$ cat config.mk
export PLATFORM = ihp-sg13g2
export DESIGN_NAME = serial_tx
export DESIGN_NICKNAME = d
export VERILOG_FILES = /design/src/rtl/serial_tx.sv
export SDC_FILE = /design/constraint.sdc
export NUM_CORES = 1
export LEC_CHECK = 0
export ABC_CLOCK_PERIOD_IN_PS = 900
export BUFFER_PORTS_ARGS = -buffer_cell sg13g2_buf_2
export CAP_MARGIN = 20
export CORE_MARGIN = 35
export CORE_UTILIZATION = 35
export CTS_BUF_LIST = sg13g2_buf_4
export CTS_CLUSTER_SIZE = 7
export DETAILED_ROUTE_END_ITERATION = 7
export PLACE_DENSITY = 0.67
export SLEW_MARGIN = 20
export SYNTH_ARGS = -nofsm -noshare
export SYNTH_HDL_FRONTEND = slang
export SYNTH_SLANG_ARGS = --single-unit
$ cat constraint.sdc
create_clock -name clk -period 0.9 [get_ports clk]
set_input_delay 0 -clock clk [delete_from_list [all_inputs] [get_ports clk]]
set_output_delay 0 -clock clk [all_outputs]
set_load 0.02 [all_outputs]
$ cat src/rtl/serial_tx.sv
// Serial frame transmitter: start, DATA_WIDTH bits LSB first, optional parity, stop; tx goes low on the accept edge.
// One word per (2+DATA_WIDTH+PARITY_EN)*CLKS_PER_BIT+1 cycles; tx_ready stays low for the whole frame, with no queueing.
module serial_tx #(
    parameter int DATA_WIDTH   = 8,
    parameter int CLKS_PER_BIT = 4,
    parameter int PARITY_EN    = 0,
    parameter int PARITY_ODD   = 0
) (
    input  logic                  clk,
    input  logic                  rst,
    input  logic [DATA_WIDTH-1:0] tx_data,
    input  logic                  tx_valid,
    output logic                  tx_ready,
    output logic                  tx,
    output logic                  busy
);

    localparam int DIV_W = (CLKS_PER_BIT > 1) ? $clog2(CLKS_PER_BIT) : 1;
    localparam int CNT_W = $clog2(DATA_WIDTH) + 1;
    localparam logic [DIV_W-1:0] DIV_LAST = DIV_W'(CLKS_PER_BIT - 1);
    localparam logic [CNT_W-1:0] CNT_LAST = CNT_W'(DATA_WIDTH - 1);

    typedef enum logic [2:0] {
        S_IDLE,
        S_START,
        S_DATA,
        S_PARITY,
        S_STOP
    } state_t;

    state_t                state_q, state_d;
    logic [DIV_W-1:0]      div_q, div_d;
    logic [CNT_W-1:0]      cnt_q, cnt_d;
    logic [DATA_WIDTH-1:0] shift_q, shift_d;
    logic                  par_q, par_d;
    logic                  tx_q, tx_d;
    logic                  rdy_q, rdy_d;
    logic                  bit_end;

    always_ff @(posedge clk or posedge rst) begin
        if (rst) begin
            state_q <= S_IDLE;
            div_q   <= '0;
            cnt_q   <= '0;
            shift_q <= '0;
            par_q   <= 1'b0;
            tx_q    <= 1'b1;
            rdy_q   <= 1'b1;
        end else begin
            state_q <= state_d;
            div_q   <= div_d;
            cnt_q   <= cnt_d;
            shift_q <= shift_d;
            par_q   <= par_d;
            tx_q    <= tx_d;
            rdy_q   <= rdy_d;
        end
    end

    always_comb begin
        state_d = state_q;
        div_d   = div_q;
        cnt_d   = cnt_q;
        shift_d = shift_q;
        par_d   = par_q;
        bit_end = (div_q == DIV_LAST);

        if (state_q != S_IDLE) begin
            div_d = bit_end ? '0 : div_q + 1'b1;
        end

        case (state_q)
            S_IDLE: begin
                if (tx_valid && rdy_q) begin
                    state_d = S_START;
                    div_d   = '0;
                    shift_d = tx_data;
                    par_d   = (PARITY_ODD != 0) ? ~^tx_data : ^tx_data;
                end
            end
            S_START: begin
                if (bit_end) begin
                    state_d = S_DATA;
                    cnt_d   = '0;
                end
            end
            S_DATA: begin
                if (bit_end) begin
                    shift_d = shift_q >> 1;
                    cnt_d   = cnt_q + 1'b1;
                    if (cnt_q == CNT_LAST) begin
                        state_d = (PARITY_EN != 0) ? S_PARITY : S_STOP;
                    end
                end
            end
            S_PARITY: begin
                if (bit_end) state_d = S_STOP;
            end
            S_STOP: begin
                if (bit_end) state_d = S_IDLE;
            end
            default: state_d = S_IDLE;
        endcase

        // Line level is registered from the next state so tx changes on the same edge as the state.
        case (state_d)
            S_START:  tx_d = 1'b0;
            S_DATA:   tx_d = shift_d[0];
            S_PARITY: tx_d = par_d;
            default:  tx_d = 1'b1;
        endcase
        rdy_d = (state_d == S_IDLE);
    end

    assign tx       = tx_q;
    assign tx_ready = rdy_q;
    assign busy     = ~rdy_q;

endmodule

==> metrics.cfg, run 1 <==
[sta]
hold_viol_final=0
period_share_pct=102
rsz0062_at_grt=yes
hold_slack_ps=23.2
worst_pin_slew_ps=161
finClkSkew_ps=9.20
slew_viol_final=0
period_needed_ps=918
drv_fanout=0
maxSlewHeadroom_pct=93.6
fmax_mhz=1090
setup_viol=1
setup_ws_ps=-18.3

[synth]
synthDistinctLibCells=25
ys_seq_elements=20
ys.warnings.count=1
ys.flop_type=dfrbpq_1
syn-cell-area_sq_um=1940
synth_area_per_cell_sq_um=16.3
syn_nets=130
ys_seq_area_share_pct=50.5
syn-instance-count=119

[setup_path]
r2r_end=tx$_DFF_PP1_
critPathCaptureType=flop
startpoint_type=flop
timing.rr.start=state_q[0]$_DFF_PP0_
reg2regPathDepth=6
cp_max_fo=7
crit_arrival_ps=990
crit_type=reg -> reg
cp.required_ps=980
regToRegSetupSlack_ps=-20

[die]
taps=0
ios=14
die_h_microns=144
die_w_microns=144
dieArea_sq_um=20900
start_util_pct=38.4
core_sq_um=5060
rows=18

[cts]
clkSlewWorstSetupHoldPaths_ps=50
clockBufferDepth=2
clkLatencyLatePin_ps=190
htreeDepth=2
cts_root_buf=buf_4
cts_tree=done
cts_buffers=5
cts_num_sinks=20

[finish]
multi_input_area_sq_um=876
syn_to_final_growth_pct=24.4
regArea_sq_um=989
final_cell_mix=buf_2, buf_1, dfrbpq_1, nand2_1, o21ai_1
nets=178
fillers=319
fin_cells=168
drive_above_1_share_pct=28.6
post-route-cell-area_sq_um=2410
mostFrequentLayoutCell=buf_2
antenna_cells=0

[detailed_routing]
drc=0
wl_per_cell_microns=22.1
vias=969
antenna_left=0
via_per_inst=5.77
drt_iter0_markers=44
routed_wl_microns=3720
firstDrtPassIters=4

[status]
failed_checks=setup timing
outcome=complete, but fails checks

[min_path]
hold_path_depth=3
min_to=shift_q[3]$_DFFE_PP0P_
holdCritPathClass=in -> reg
worstHoldStart=tx_data[3]

[placement]
dp.cells=154
hpwl_microns=2940
dpl_cell_area_sq_um=2190
port_buffers=13
routabilityCongestion=0.493

[global_routing]
antenna_found_initial=0
grtUsageTotal_pct=2.39
grt_pass1_wl_microns=5700
grt_pass1_vias=933
grt_max_degree=9
grt_overflow=0

[power_and_ir_drop]
ir_drop_uv=7180
power_density_nw_per_um2=1440
cellLeakagePower_uw=0.175

[job]
drv_cap=0

cell families after synthesis:
logic type             after synthesis  share of synthesized area [%]
AO/OA/AOI/OAI                       32                           16.2
XOR/XNOR                             7                           5.23
buffers and inverters               13                           6.36
flip-flops                          20                           50.5
AND/OR/NAND/NOR                     47                           21.7
where the power goes:
group,internal (uW),switching (uW)
Sequential,1720,128
Clock,215,213
Combinational,581,630
cells in the mapped netlist (5+ instances only):
cell | n | area (sq um)
a21oi_1 | 6 | 54.4
a22oi_1 | 12 | 130
dfrbpq_1 | 20 | 980
inv_1 | 7 | 38.1
nand2_1 | 15 | 109
nor2_1 | 7 | 50.8
nor2b_1 | 5 | 45.4
o21ai_1 | 13 | 118
xnor2_1 | 7 | 102
critical path, stage by stage (launching register included):
cell and delay [ps]:
dfrbpq_1 200, buf_4 110, nor2b_2 120, nand3b_1 120, o21ai_1 100, nand3_1 110, nand2_1 40
state kept, by name, indices dropped and copies added (netlist names):
signal / count
shift_q: 8
cnt_q: 4
state_q: 3
div_q: 2
par_q: 1
tx: 1
tx_ready: 1
how the worst max path moves through the flow:
stage	endpoint	depth (start not counted)	slack (ps)	start
2_1_floorplan	tx$_DFF_PP1_	6	-40	state_q[2]$_DFF_PP0_
5_1_grt	tx$_DFF_PP1_	6	-110	state_q[0]$_DFF_PP0_
6_report	tx$_DFF_PP1_	6	-20	state_q[0]$_DFF_PP0_
4_1_cts	shift_q[6]$_DFFE_PP0P_	5	-20	state_q[2]$_DFF_PP0_
3_5_place_dp	shift_q[6]$_DFFE_PP0P_	5	-40	state_q[2]$_DFF_PP0_
3_3_place_gp	shift_q[4]$_DFFE_PP0P_	6	-10	state_q[1]$_DFF_PP0_
final cells by class:
| class | count | share of cell area, % |
|---|---|---|
| clock buffers | 5 | 3.01 |
| clock inverters | 3 | 0.676 |
| inverters | 8 | 1.88 |
| multi-input cells | 86 | 36.3 |
| flip-flops and latches | 20 | 40.9 |
| repair buffers | 46 | 17.2 |
per-layer routing:
metal   vias up  wire length, microns  global-route usage [%]
Metal5        -                     0                       0
Metal1      522                     -                       -
Metal2      425                  2020                    6.03
Metal4        0                   156                       0
Metal3       22                  1540                    3.75
through the flow:
step / power [uW] / setup WS, ps / setup TNS, ps / util [%]
after floorplan: 2580 / -41.5 / -117 / -
after global placement: 2860 / -9.72 / -11.0 / 43.2
after detailed placement: 2910 / -39.2 / -223 / 43.2
after CTS: 3410 / -19.9 / -34.8 / 45.8
after global routing: 3720 / -115 / -633 / 47.7
final: 3490 / -18.3 / -18.3 / 47.7
repair_timing:
action | 4_1_cts | 5_1_grt
resized for setup | 11 | 12
endpoints found under the setup margin | 13 | 18
hold buffers | 0 | 0
setup buffers | 0 | 7
pin swaps | 9 | 8
(Power assumes the default switching activity.)
==> run 2: changes to the inputs <==
--- a/config.mk
+++ b/config.mk
@@ -7,13 +7,13 @@
 export LEC_CHECK = 0
 export ABC_CLOCK_PERIOD_IN_PS = 900
 export BUFFER_PORTS_ARGS = -buffer_cell sg13g2_buf_2
-export CAP_MARGIN = 20
 export CORE_MARGIN = 35
 export CORE_UTILIZATION = 35
 export CTS_BUF_LIST = sg13g2_buf_4
 export CTS_CLUSTER_SIZE = 7
 export DETAILED_ROUTE_END_ITERATION = 7
 export PLACE_DENSITY = 0.67
+export SETUP_SLACK_MARGIN = 0.2
 export SLEW_MARGIN = 20
 export SYNTH_ARGS = -nofsm -noshare
 export SYNTH_HDL_FRONTEND = slang
==> metrics.cfg, run 2 (synthesized netlist as in run 1, its figures left out) <==
[detailed_routing]
wl_per_cell_microns=23.1  ; was 22.1 microns
firstDrtPassIters=4  ; unchanged
via_per_inst=5.86  ; was 5.77
vias=973  ; was 969
drc=0  ; unchanged
antenna_left=0  ; unchanged
routed_wl_microns=3830  ; was 3720 microns
drt_iter0_markers=88  ; was 44

[power_and_ir_drop]
pwr-share-comb_pct=36.2  ; was 34.7%
seq_power_share_pct=52.3  ; was 53.0%
netSwitchingPower_uw=987  ; was 971 uW
p_int_uw=2570  ; was 2520 uW
clockPowerShare_pct=11.5  ; was 12.3%
ir_drop_uv=19300  ; was 7180 uV
p_sw_share_pct=27.8  ; about the same
cellLeakagePower_uw=0.175  ; about the same
power_density_nw_per_um2=1450  ; was 1440 nW/um^2

[sta]
fmax_mhz=1100  ; was 1090 MHz
setup_ws_ps=-12.0  ; was -18.3 ps
period_share_pct=101  ; was 102%
rsz0062_at_grt=yes  ; unchanged
hold_viol_final=0  ; unchanged
maxSlewHeadroom_pct=92.4  ; was 93.6%
finClkSkew_ps=7.78  ; was 9.20 ps
setup_viol=6  ; was 1
period_needed_ps=912  ; was 918 ps
drv_fanout=0  ; unchanged
slew_viol_final=0  ; unchanged
worst_pin_slew_ps=190  ; was 161 ps

[global_routing]
grt_max_degree=9  ; unchanged
grt_pass1_vias=967  ; was 933
grt_pass1_wl_microns=5940  ; was 5700 microns
grtUsageTotal_pct=2.46  ; was 2.39%
grt_overflow=0  ; unchanged
antenna_found_initial=0  ; unchanged

[die]
die_h_microns=144  ; unchanged
core_sq_um=5060  ; unchanged
dieArea_sq_um=20900  ; unchanged
taps=0  ; unchanged
start_util_pct=38.4  ; unchanged
ios=14  ; unchanged
die_w_microns=144  ; unchanged
rows=18  ; unchanged

[setup_path]
cp.required_ps=950  ; was 980 ps
startpoint_type=flop  ; unchanged
crit_type=reg -> reg  ; unchanged
cpPeakStageDelay_ps=190  ; was 200 ps
crit_slowest_cell=dfrbpq_2  ; was dfrbpq_1
critPathCaptureType=flop  ; unchanged
crit_arrival_ps=970  ; was 990 ps
cp_max_fo=5  ; was 7
path_cells=nand3b_1 > buf_2 > buf_8 > nor2_2 > a22oi_1 > o21ai_1  ; was buf_4 > nor2b_2 > nand3b_1 > o21ai_1 > nand3_1 > nand2_1

[finish]
top_register=shift_q  ; unchanged
mostFrequentLayoutCell=buf_2  ; unchanged
drive_above_1_share_pct=34.9  ; was 28.6%
antenna_cells=0  ; unchanged
syn_to_final_growth_pct=26.4  ; was 24.4%
largest_register_ffs=8  ; unchanged
fillers=310  ; was 319
nets=177  ; was 178
final_cell_mix=buf_2, nand2_1, o21ai_1, dfrbpq_1, buf_1  ; was buf_2, buf_1, dfrbpq_1, nand2_1, o21ai_1
final_util_pct=48.5  ; was 47.7%
largestRegisters=shift_q: 8 flops, cnt_q: 4 flops, state_q: 3 flops  ; unchanged
fin_cells=166  ; was 168
post-route-cell-area_sq_um=2450  ; was 2410 sq um

[cts]
cts_tree=done  ; unchanged
clkSlewWorstSetupHoldPaths_ps=40  ; was 50 ps
cts_root_buf=buf_4  ; unchanged
htreeDepth=2  ; unchanged
hold_buffers=0  ; unchanged
clockBufferDepth=2  ; unchanged
cts_buffers=5  ; unchanged
cts_num_sinks=20  ; unchanged
clkLatencyLatePin_ps=190  ; about the same

[status]
failed_checks=setup timing  ; unchanged
outcome=complete, but fails checks  ; unchanged

[placement]
port_buffers=13  ; unchanged
dpl_cell_area_sq_um=2160  ; was 2190 sq um
hpwl_microns=2850  ; was 2940 microns
dp.cells=149  ; was 154
routabilityCongestion=0.506  ; was 0.493

[job]
drv_cap=0  ; unchanged

[min_path]
holdCritPathClass=in -> reg  ; unchanged

==> run 2: cell count changes in the layout (fill, tap and decap cells not counted), sizes merged <==
cell,delta
inv,-1
buf,-1
==> run 2: per-stage QoR <==
stage	setup TNS [ps]	hold WS, ps	power (uW)	setup slack [ps]
2_1_floorplan	-116	125	2590	-41.0
3_3_place_gp	-38.3	208	2840	-32.6
3_5_place_dp	-212	215	2880	-35.7
4_1_cts	-9.74	16.4	3470	-9.74
5_1_grt	-706	17.7	3760	-69.1
6_report	-53.0	23.2	3560	-12.0
==> run 2: routing by layer <==
metal	vias to the layer above	wire (microns)	GRT usage, %
Metal5	-	0	0
Metal4	0	102	0.0414
Metal3	23	1600	3.98
Metal2	432	2120	6.03
Metal1	518	-	-
==> run 2: final cells by class <==
class	count	area [sq um]	area share [%]
Sequential cell	20	992	40.4
Multi-Input combinational cell	86	882	35.9
Timing Repair Buffer	45	448	18.3
Clock buffer	5	72.6	2.96
Inverter	8	49.0	2.00
Clock inverter	2	10.9	0.443
==> run 2: power groups by stage <==
stage	registers (uW)	clock network, uW	logic [uW]
floorplan	1870	0	723
CTS	1860	424	1190
detailed placement	1860	0	1020
global route	1890	461	1410
global placement	1850	0	996
finish	1860	409	1290
==> run 2: path summary, 6_finish.rpt <==
| check | slack, ps | cells after the start | to | startpoint |
|---|---|---|---|---|
| setup reg to reg | -10 | 6 | cnt_q[2]$_DFFE_PP0P_ | state_q[2]$_DFF_PP0_ |
| setup / recovery | -10 | 6 | cnt_q[2]$_DFFE_PP0P_ | state_q[2]$_DFF_PP0_ |
| hold reg to reg | 300 | 2 | shift_q[1]$_DFFE_PP0P_ | shift_q[1]$_DFFE_PP0P_ |
| min in group asynchronous | 120 | 2 | shift_q[4]$_DFFE_PP0P_ | rst |
| hold / removal | 20 | 3 | shift_q[7]$_DFFE_PP0P_ | tx_data[7] |
| max in group asynchronous | 560 | 3 | cnt_q[2]$_DFFE_PP0P_ | rst |
==> run 2: repair_timing <==
item	in CTS	in global routing
pin swaps	15	8
setup buffers	6	4
endpoints found under the setup margin	20	20
gates resized for setup	27	8
cloned	0	0
==> run 2: worst max-delay path, delay by kind of cell, from the launching register on <==
kind                   cells  cell delay (ps)
AO/OA/AOI/OAI              2              180
flip-flops                 1              190
AND/OR/NAND/NOR            2              220
buffers and inverters      2              200
==> run 3: changes to the inputs <==
--- a/config.mk
+++ b/config.mk
@@ -5,15 +5,15 @@
 export SDC_FILE = /design/constraint.sdc
 export NUM_CORES = 1
 export LEC_CHECK = 0
-export ABC_CLOCK_PERIOD_IN_PS = 900
+export ABC_CLOCK_PERIOD_IN_PS = 1100
 export BUFFER_PORTS_ARGS = -buffer_cell sg13g2_buf_2
 export CORE_MARGIN = 35
 export CORE_UTILIZATION = 35
 export CTS_BUF_LIST = sg13g2_buf_4
 export CTS_CLUSTER_SIZE = 7
 export DETAILED_ROUTE_END_ITERATION = 7
-export PLACE_DENSITY = 0.67
-export SETUP_SLACK_MARGIN = 0.2
+export PLACE_DENSITY = 0.65
+export SETUP_SLACK_MARGIN = 0.05
 export SLEW_MARGIN = 20
 export SYNTH_ARGS = -nofsm -noshare
 export SYNTH_HDL_FRONTEND = slang
==> constraint.sdc (replaced) <==
create_clock -name clk -period 1.1 [get_ports clk]
set_input_delay 0 -clock clk [delete_from_list [all_inputs] [get_ports clk]]
set_output_delay 0 -clock clk [all_outputs]
set_load 0.02 [all_outputs]
==> metrics.cfg, run 3 (synthesized netlist as in run 1, its figures left out) <==
[sta]
fmax_mhz=1020  ; was 1100 MHz
period_share_pct=89.1  ; was 101%
setup_tns_ps=0  ; was -53.0 ps
hold_slack_ps=32.6  ; was 23.2 ps
rsz0062_at_grt=no  ; was yes
worst_pin_slew_ps=190  ; about the same
finClkSkew_ps=3.67  ; was 7.78 ps
hold_viol_final=0  ; unchanged
setup_viol=0  ; was 6
drv_fanout=0  ; unchanged
maxSlewHeadroom_pct=92.4  ; about the same
slew_viol_final=0  ; unchanged
period_needed_ps=980  ; was 912 ps

[global_routing]
grtUsageTotal_pct=2.33  ; was 2.46%
grt_pass1_wl_microns=5640  ; was 5940 microns
grt_max_degree=9  ; unchanged
grt_overflow=0  ; unchanged
grt_pass1_vias=952  ; was 967
antenna_found_initial=0  ; unchanged

[die]
rows=18  ; unchanged
die_w_microns=144  ; unchanged
ios=14  ; unchanged
start_util_pct=38.4  ; unchanged
taps=0  ; unchanged
core_sq_um=5060  ; unchanged
dieArea_sq_um=20900  ; unchanged
die_h_microns=144  ; unchanged

[min_path]
worstHoldStart=tx_data[6]  ; was tx_data[7]
hold_path_depth=3  ; unchanged
min_to=shift_q[6]$_DFFE_PP0P_  ; was shift_q[7]$_DFFE_PP0P_
holdCritPathClass=in -> reg  ; unchanged

[setup_path]
r2r_end=tx_ready$_DFF_PP1_  ; was cnt_q[2]$_DFFE_PP0P_
crit_type=reg -> reg  ; unchanged
cp.required_ps=1170  ; was 950 ps
cp_max_fo=5  ; unchanged
regToRegSetupSlack_ps=120  ; was -10 ps
startpoint_type=flop  ; unchanged
critPathCaptureType=flop  ; unchanged
reg2regPathDepth=5  ; was 6
crit_arrival_ps=1050  ; was 970 ps
timing.rr.start=cnt_q[1]$_DFFE_PP0P_  ; was state_q[2]$_DFF_PP0_

[cts]
clkSlewWorstSetupHoldPaths_ps=40  ; about the same
cts_tree=done  ; unchanged
cts_num_sinks=20  ; unchanged
clkLatencyLatePin_ps=190  ; about the same
clockBufferDepth=2  ; unchanged
cts_root_buf=buf_4  ; unchanged
hold_buffers=0  ; unchanged
cts_buffers=5  ; unchanged
htreeDepth=2  ; unchanged

[detailed_routing]
wl_metal3_microns=1560  ; was 1600 microns
antenna_left=0  ; unchanged
wl_metal4_microns=52  ; was 102 microns
vias=925  ; was 973
firstDrtPassIters=4  ; unchanged
wl_metal2_microns=1890  ; was 2120 microns
drc=0  ; unchanged
via_per_inst=6.34  ; was 5.86
routed_wl_microns=3510  ; was 3830 microns
wl_per_cell_microns=24.0  ; was 23.1 microns
drt_iter0_markers=24  ; was 88

[placement]
dpl_cell_area_sq_um=2060  ; was 2160 sq um
routabilityCongestion=0.501  ; was 0.506
port_buffers=13  ; unchanged
hpwl_microns=2810  ; was 2850 microns

[power_and_ir_drop]
ir_drop_uv=10500  ; was 19300 uV
power_density_nw_per_um2=1210  ; was 1450 nW/um^2
power_uw=2640  ; was 3560 uW
cellLeakagePower_uw=0.190  ; was 0.175 uW

[finish]
syn_to_final_growth_pct=12.1  ; was 26.4%
top_register=shift_q  ; unchanged
post-route-cell-area_sq_um=2180  ; was 2450 sq um
final_cell_mix=dfrbpq_1, buf_2, nand2_1, o21ai_1, a22oi_1  ; was buf_2, nand2_1, o21ai_1, dfrbpq_1, buf_1
antenna_cells=0  ; unchanged
final_util_pct=43.0  ; was 48.5%
nets=159  ; was 177
drive_above_1_share_pct=21.9  ; was 34.9%
largest_register_ffs=8  ; unchanged
largestRegisters=shift_q: 8 flops, cnt_q: 4 flops, state_q: 3 flops  ; unchanged

[job]
drv_cap=0  ; unchanged

[status]
outcome=finished, final reports clean  ; was complete, but fails checks

==> run 3: critical path: stages, from the launching register on <==
cell and delay, ps:
dfrbpq_1 230, nand3_1 160, buf_1 100, nor3_1 100, o21ai_1 120, or3_1 160
==> run 3: what timing repair did <==
| item | in CTS | in global routing |
|---|---|---|
| hold endpoints to repair | 0 | 0 |
| setup endpoints to repair | 0 | 12 |
| setup buffers | 0 | 3 |
| resized for setup | 0 | 10 |
==> run 3: final cells by class <==
cell class,count,area (sq um)
fill,321,2880
sequential,20,985
multi-input combinational,86,847
timing repair buffer,27,227
clock buffer,5,72.6
inverter,8,45.4
==> run 3: power by group <==
group          internal [uW]  switching [uW]
Combinational            330             443
Clock                    167             156
Sequential              1410             137
==> run 3: how the worst max path moves through the flow <==
stage	slack, ps	endpoint	cells past startpoint	from
4_1_cts	80	shift_q[3]$_DFFE_PP0P_	5	state_q[2]$_DFF_PP0_
6_report	120	tx_ready$_DFF_PP1_	5	cnt_q[1]$_DFFE_PP0P_
3_5_place_dp	100	shift_q[3]$_DFFE_PP0P_	5	state_q[2]$_DFF_PP0_
5_1_grt	60	cnt_q[3]$_DFFE_PP0P_	6	div_q[1]$_DFF_PP0_
2_1_floorplan	140	tx$_DFF_PP1_	6	state_q[2]$_DFF_PP0_
3_3_place_gp	120	shift_q[4]$_DFFE_PP0P_	5	state_q[2]$_DFF_PP0_
==> run 3: per-stage QoR <==
step / instances / setup slack (ps)
after floorplan: 119 / 139
after global routing: 146 / 58.9
after detailed placement: 138 / 98.7
after global placement: 138 / 121
after CTS: 143 / 78.2
final: 146 / 120
==> run 3: metal layers <==
metal	global-route usage (%)	part of all wire, %	up-vias
Metal4	0	1.5	0
Metal2	5.66	54	428
Metal5	0	0	-
Metal1	-	-	479
Metal3	3.85	45	18
